--- src/rtl/i2c_arbiter_pkg.sv ---
// Shared widths, FSM encodings and the latched command record for the i2c arbiter.
// Pure declarations: no logic, no latency, no flow control of its own.
package i2c_arbiter_pkg;

  localparam int ADDR_W = 7;
  localparam int MEM_W  = 5;
  localparam int DATA_W = 8;

  localparam logic RW_WRITE = 1'b1;
  localparam logic RW_READ  = 1'b0;

  localparam logic [2:0] ST_IDLE      = 3'd0;
  localparam logic [2:0] ST_LAUNCH    = 3'd1;
  localparam logic [2:0] ST_WAIT_BUSY = 3'd2;
  localparam logic [2:0] ST_WAIT_DONE = 3'd3;
  localparam logic [2:0] ST_RESP      = 3'd4;

  typedef struct packed {
    logic [ADDR_W-1:0] addr;
    logic              rw;
    logic [MEM_W-1:0]  mem;
    logic [DATA_W-1:0] wdata;
  } cmd_t;

endpackage

--- src/rtl/i2c_arbiter_rr_arb.sv ---
// Round-robin one-hot pick: first asserted req at or above ptr, wrapping.
// Combinational (0 cycles); no backpressure, the caller decides when to sample.
module i2c_arbiter_rr_arb #(
  parameter int NREQ  = 2,
  parameter int PTR_W = 1
) (
  input  logic [NREQ-1:0]  req,
  input  logic [PTR_W-1:0] ptr,
  output logic [NREQ-1:0]  gnt,
  output logic [PTR_W-1:0] idx
);

  int   cand;
  logic found;

  always_comb begin
    gnt   = '0;
    idx   = '0;
    found = 1'b0;
    cand  = 0;
    for (int k = 0; k < NREQ; k++) begin
      cand = int'(ptr) + k;
      if (cand >= NREQ) cand = cand - NREQ;
      if (!found && req[cand]) begin
        found     = 1'b1;
        gnt[cand] = 1'b1;
        idx       = PTR_W'(cand);
      end
    end
  end

endmodule

--- src/rtl/i2c_arbiter.sv ---
// Shares one i2c_master among NREQ requesters, round-robin, one register transaction per grant.
// m_en 1 cycle after req seen in IDLE, done 1 cycle after m_busy falls; requesters hold req until done.
module i2c_arbiter
  import i2c_arbiter_pkg::*;
#(
  parameter int NREQ   = 2,
  parameter int TOUT   = 255,
  parameter int TOUT_W = 8
) (
  input  logic                     clk,
  input  logic                     rst,
  input  logic [NREQ-1:0]          req,
  input  logic [ADDR_W*NREQ-1:0]   req_addr,
  input  logic [NREQ-1:0]          req_rw,
  input  logic [MEM_W*NREQ-1:0]    req_mem,
  input  logic [DATA_W*NREQ-1:0]   req_wdata,
  output logic [NREQ-1:0]          gnt,
  output logic [NREQ-1:0]          done,
  output logic [DATA_W-1:0]        rdata,
  output logic                     err,
  output logic                     tout,
  output logic                     m_en,
  output logic [ADDR_W-1:0]        m_addr,
  output logic                     m_rw,
  output logic [MEM_W-1:0]         m_mem_addr,
  output logic [DATA_W-1:0]        m_data_wr,
  input  logic [DATA_W-1:0]        m_data_rd,
  input  logic                     m_ack_err,
  input  logic                     m_busy
);

  localparam int PTR_W = (NREQ > 1) ? $clog2(NREQ) : 1;

  logic [2:0]        state;
  logic [PTR_W-1:0]  rr;
  logic [PTR_W-1:0]  win;
  logic [TOUT_W-1:0] cnt;
  logic [NREQ-1:0]   pick;
  logic [PTR_W-1:0]  pick_idx;
  cmd_t              pick_cmd;
  cmd_t              cmd_q;

  i2c_arbiter_rr_arb #(
    .NREQ (NREQ),
    .PTR_W(PTR_W)
  ) u_rr_arb (
    .req(req),
    .ptr(rr),
    .gnt(pick),
    .idx(pick_idx)
  );

  // One-hot mux of the winner's packed command fields.
  always_comb begin
    pick_cmd = '0;
    for (int i = 0; i < NREQ; i++) begin
      if (pick[i]) begin
        pick_cmd.addr  = req_addr[i*ADDR_W +: ADDR_W];
        pick_cmd.rw    = req_rw[i];
        pick_cmd.mem   = req_mem[i*MEM_W +: MEM_W];
        pick_cmd.wdata = req_wdata[i*DATA_W +: DATA_W];
      end
    end
  end

  assign m_addr     = cmd_q.addr;
  assign m_rw       = cmd_q.rw;
  assign m_mem_addr = cmd_q.mem;
  assign m_data_wr  = cmd_q.wdata;

  always_ff @(posedge clk or negedge rst) begin
    if (!rst) begin
      state <= ST_IDLE;
      rr    <= '0;
      win   <= '0;
      cnt   <= '0;
      cmd_q <= '0;
      gnt   <= '0;
      done  <= '0;
      rdata <= '0;
      err   <= 1'b0;
      tout  <= 1'b0;
      m_en  <= 1'b0;
    end else begin
      m_en <= 1'b0;
      done <= '0;
      case (state)
        ST_IDLE: begin
          // A still-busy master is finishing or recovering; do not launch over it.
          if (|req && !m_busy) begin
            win   <= pick_idx;
            gnt   <= pick;
            cmd_q <= pick_cmd;
            m_en  <= 1'b1;
            state <= ST_LAUNCH;
          end
        end
        ST_LAUNCH: begin
          cnt   <= '0;
          state <= ST_WAIT_BUSY;
        end
        ST_WAIT_BUSY: begin
          if (m_busy) begin
            state <= ST_WAIT_DONE;
          end else if (cnt == TOUT_W'(TOUT)) begin
            done  <= gnt;
            err   <= 1'b1;
            tout  <= 1'b1;
            state <= ST_RESP;
          end else begin
            cnt <= cnt + 1'b1;
          end
        end
        ST_WAIT_DONE: begin
          if (!m_busy) begin
            done <= gnt;
            err  <= m_ack_err;
            tout <= 1'b0;
            if (cmd_q.rw == RW_READ && !m_ack_err) rdata <= m_data_rd;
            state <= ST_RESP;
          end
        end
        ST_RESP: begin
          gnt   <= '0;
          err   <= 1'b0;
          tout  <= 1'b0;
          rr    <= (win == PTR_W'(NREQ - 1)) ? '0 : win + 1'b1;
          state <= ST_IDLE;
        end
        default: state <= ST_IDLE;
      endcase
    end
  end

endmodule

--- config.mk ---
export PLATFORM = asap7
export DESIGN_NAME = i2c_arbiter
export DESIGN_NICKNAME = d
export VERILOG_FILES = /design/src/rtl/i2c_arbiter_pkg.sv /design/src/rtl/i2c_arbiter_rr_arb.sv /design/src/rtl/i2c_arbiter.sv
export SDC_FILE = /design/constraint.sdc
export NUM_CORES = 1
export LEC_CHECK = 0
export BUFFER_PORTS_ARGS = -buffer_cell BUFx4_ASAP7_75t_R
export CELL_PAD_IN_SITES_DETAIL_PLACEMENT = 0
export CELL_PAD_IN_SITES_GLOBAL_PLACEMENT = 1
export CORE_ASPECT_RATIO = 0.7
export CORE_UTILIZATION = 40
export CORNER = TC
export CTS_CLUSTER_SIZE = 28
export DETAILED_ROUTE_END_ITERATION = 10
export PLACE_DENSITY = 0.85
export SYNTH_ARGS = -nofsm -noshare
export SYNTH_HDL_FRONTEND = slang
export SYNTH_SLANG_ARGS = --single-unit
--- constraint.sdc ---
# times in ps, capacitances in fF
create_clock -name clk -period 315 [get_ports clk]
set_input_delay 47.25 -clock clk [delete_from_list [all_inputs] [get_ports clk]]
set_output_delay 47.25 -clock clk [all_outputs]
set_load 1 [all_outputs]
==> metrics.md <==
| Metric | Value |
|---|---|
| Top cell type's share of synthesized area | 54.17% |
| Bufs on Longest Clock Path | 2 |
| Netlist cell types | 32 |
| GP Congestion | 0.5641 |
| Sequential fraction of the synthesis area | 54.17% |
| Post-synth top cells | INVx1 (50), DFFASRHQNx1 (49), AO222x2 (21) |
| Yosys warnings | 1 |
| Final Hold Viols | 0 |
| CTS tree | built |
| RSZ-0062 raised after global routing | false |
| Top-count cell post-synth | INVx1 |
| Maxcap violations | 0 |
| Ports | 92 |
| WP data arrival | 346 ps |
| Setup violators final | 0 |
| Final WL | 756 um |
| Num rows | 28 |
| CTS clk-pin slew, worst paths | 26 ps |
| # port buffers | 91 |
| Worst-margin pin slew | 137.4 ps |
| DIE AREA | 127.3 um2 |
| Starting Density | 41.18% |
| Area delta synth->final | 38.52% |
| Initial DRC Count | 52 |
| Worst-path fanout max | 9 |
| Avg Inst Size Synth | 0.1580 um2 |
| Setup TNS | 0 ps |
| Vias in the first global route | 2546 |
| PD cells | 16900 nW/um2 |
| Hold Path Class | primary input to async pin |
| Clk sink count | 49 |
| Fin crit period | 305.4 ps |
| Peak VDD IR | 6.245 mV |
| Post-CTS setup buffers | 0 |
| FF+latch count, synth | 49 |
| Largest net degree at the start of global routing | 50 |
| Worst EP required | 355 ps |
| Setup crit end kind | register |
| Pwr Total | 803.0 uW |
| Hpwl dp | 584.7 um |
| # hold bufs at CTS | 0 |
| Fraction of registers with async set/reset | 100.0% |
| Routed wl M4 | 79 um |
| Die Y | 9.746 um |
| Cells after Synth | 217 |
| M3 WL post-DR | 330 um |
| Most used DFF post-synth | DFFASRHQNx1 |
| Via count | 2638 |
| DRT M2 WL | 281 um |
| Worst reg-to-reg path cell count | 4 |
| DRC viols | 0 |
| PostCTS Resize Cnt | 0 |
| Area leader, netlist | DFFASRHQNx1 |
| Crit path kind | register to register |
| Slew HR | 57.07% |
| Crit share post-route | 96.94% |
| Gr ovfl total | 0 |
| Insertion delay to the later sink of the worst-skew pair | 57 ps |
| Flop2flop setup slack | 10 ps |
| H-tree depth | 2 |
| Leakage power | 34.32 nW |
| Die Wd | 13.07 um |
| Largest cells by area after synthesis | DFFASRHQNx1 (54%), AO222x2 (11%), INVx1 (6.4%) |
| Slew Viols, Final | 0 |
| Total GRT Usage | 7.381% |
| Pre-antenna DRT Iters | 3 |
| R2R Path Start | cnt[3] |
| Outcome | completed |
| Diodes inserted | 0 |
| Core ar. | 83.28 um2 |
| CP Launch Type | register |
| CTS root buf | BUFx4 |
| Clock skew | 3.704 ps |
| Clock buffer count from CTS | 5 |
| Routed WL per cell | 1.817 um |
| RR Endpoint | cnt[6] |
| DR vias/cell | 6.341 |
| Post-DRT Antenna Nets | 0 |
| Final net count | 415 |
| Max Fclk | 3.275 GHz |
| Crit path from | cnt[3] |
| First-pass GRT wire length | 1.203 mm |
| Fraction of layout cells with a size suffix above 1 | 43.61% |
| Synth Cell Area | 34.29 um2 |
[where the power goes]
group	internal, mW	switching, mW
logic	0.236	0.166
registers	0.271	0.0370
clock network	0.0367	0.0568
[layout by cell type, fill, tap and decap left out, drive strengths merged, types with 4 or more instances in the layout]
master,count
AO222,21
INV,53
NAND2,13
OR3,5
AND3,7
OA21,9
OR2,4
OR4,5
TIEHI,49
AO21,11
DFFASRHQN,49
BUF,106
NOR2,7
[routing by layer]
layer | track usage [%] | up-vias | share of wire [%]
M5 | 4.153 | 0 | 8.5
M7 | 0 | - | 0
M2 | 17.34 | 1394 | 37
M6 | 0 | 0 | 0
M3 | 12.61 | 190 | 44
M4 | 2.655 | 66 | 10
M1 | - | 988 | -
[how the worst max path moves through the flow]
| stage | to | slack, ps | cells after the start |
|---|---|---|---|
| after floorplan | cnt[5] | 32 | 5 |
| after global placement | cnt[6] | 21 | 4 |
| after detailed placement | cnt[6] | 16 | 4 |
| after CTS | cnt[6] | 14 | 4 |
| after global routing | cnt[6] | 5 | 4 |
| final | cnt[6] | 10 | 4 |
[through the flow]
step	utilization [%]	instance area (um2)	setup WS [ps]	std cells	hold slack [ps]
after floorplan	-	36.39	32.20	265	26.09
after global placement	56.15	46.76	21.14	408	58.68
after detailed placement	56.15	46.76	16.03	408	58.46
after CTS	57.04	47.50	14.26	416	9.529
after global routing	57.04	47.50	4.948	416	2.575
final	57.04	47.50	9.634	416	2.259
[state kept, by name (all words and copies together) (netlist names)]
| name | cells |
|---|---|
| m_mem_addr | 5 |
| gnt | 2 |
| rr | 1 |
| cnt | 8 |
| state | 3 |
| rdata | 8 |
| m_rw | 1 |
| m_addr | 7 |
| tout | 1 |
| m_en | 1 |
| m_data_wr | 8 |
| win | 1 |
| err | 1 |
| done | 2 |
[cells by family (layout without fill, tap and decap cells)]
logic type      count (synthesis)  count (layout)  share of synthesized area (%)
buf+inv                        64             159                          10.42
compound gates                 55              55                          22.15
flops                          49              49                          54.17
simple gates                   48              48                          13.14
other cells                     1              49                         0.1276
[final cells by class]
cell class	instances	area (um2)
fillers	456	35.78
multi-input cells	103	12.10
clock buffers	7	0.6561
well taps	56	1.633
clock inverters	1	0.08748
repair buffers	99	9.987
inverters	52	2.318
flip-flops and latches	49	18.57
tie cells	49	2.143
[worst max-delay path, cell delays in order (launching register included)]
cell and delay, ps:
DFFASRHQNx1 72, OR5x2 69, OR4x1 65, AOI21x1 40, AO221x2 41
Power figures use the tool's default switching activity.
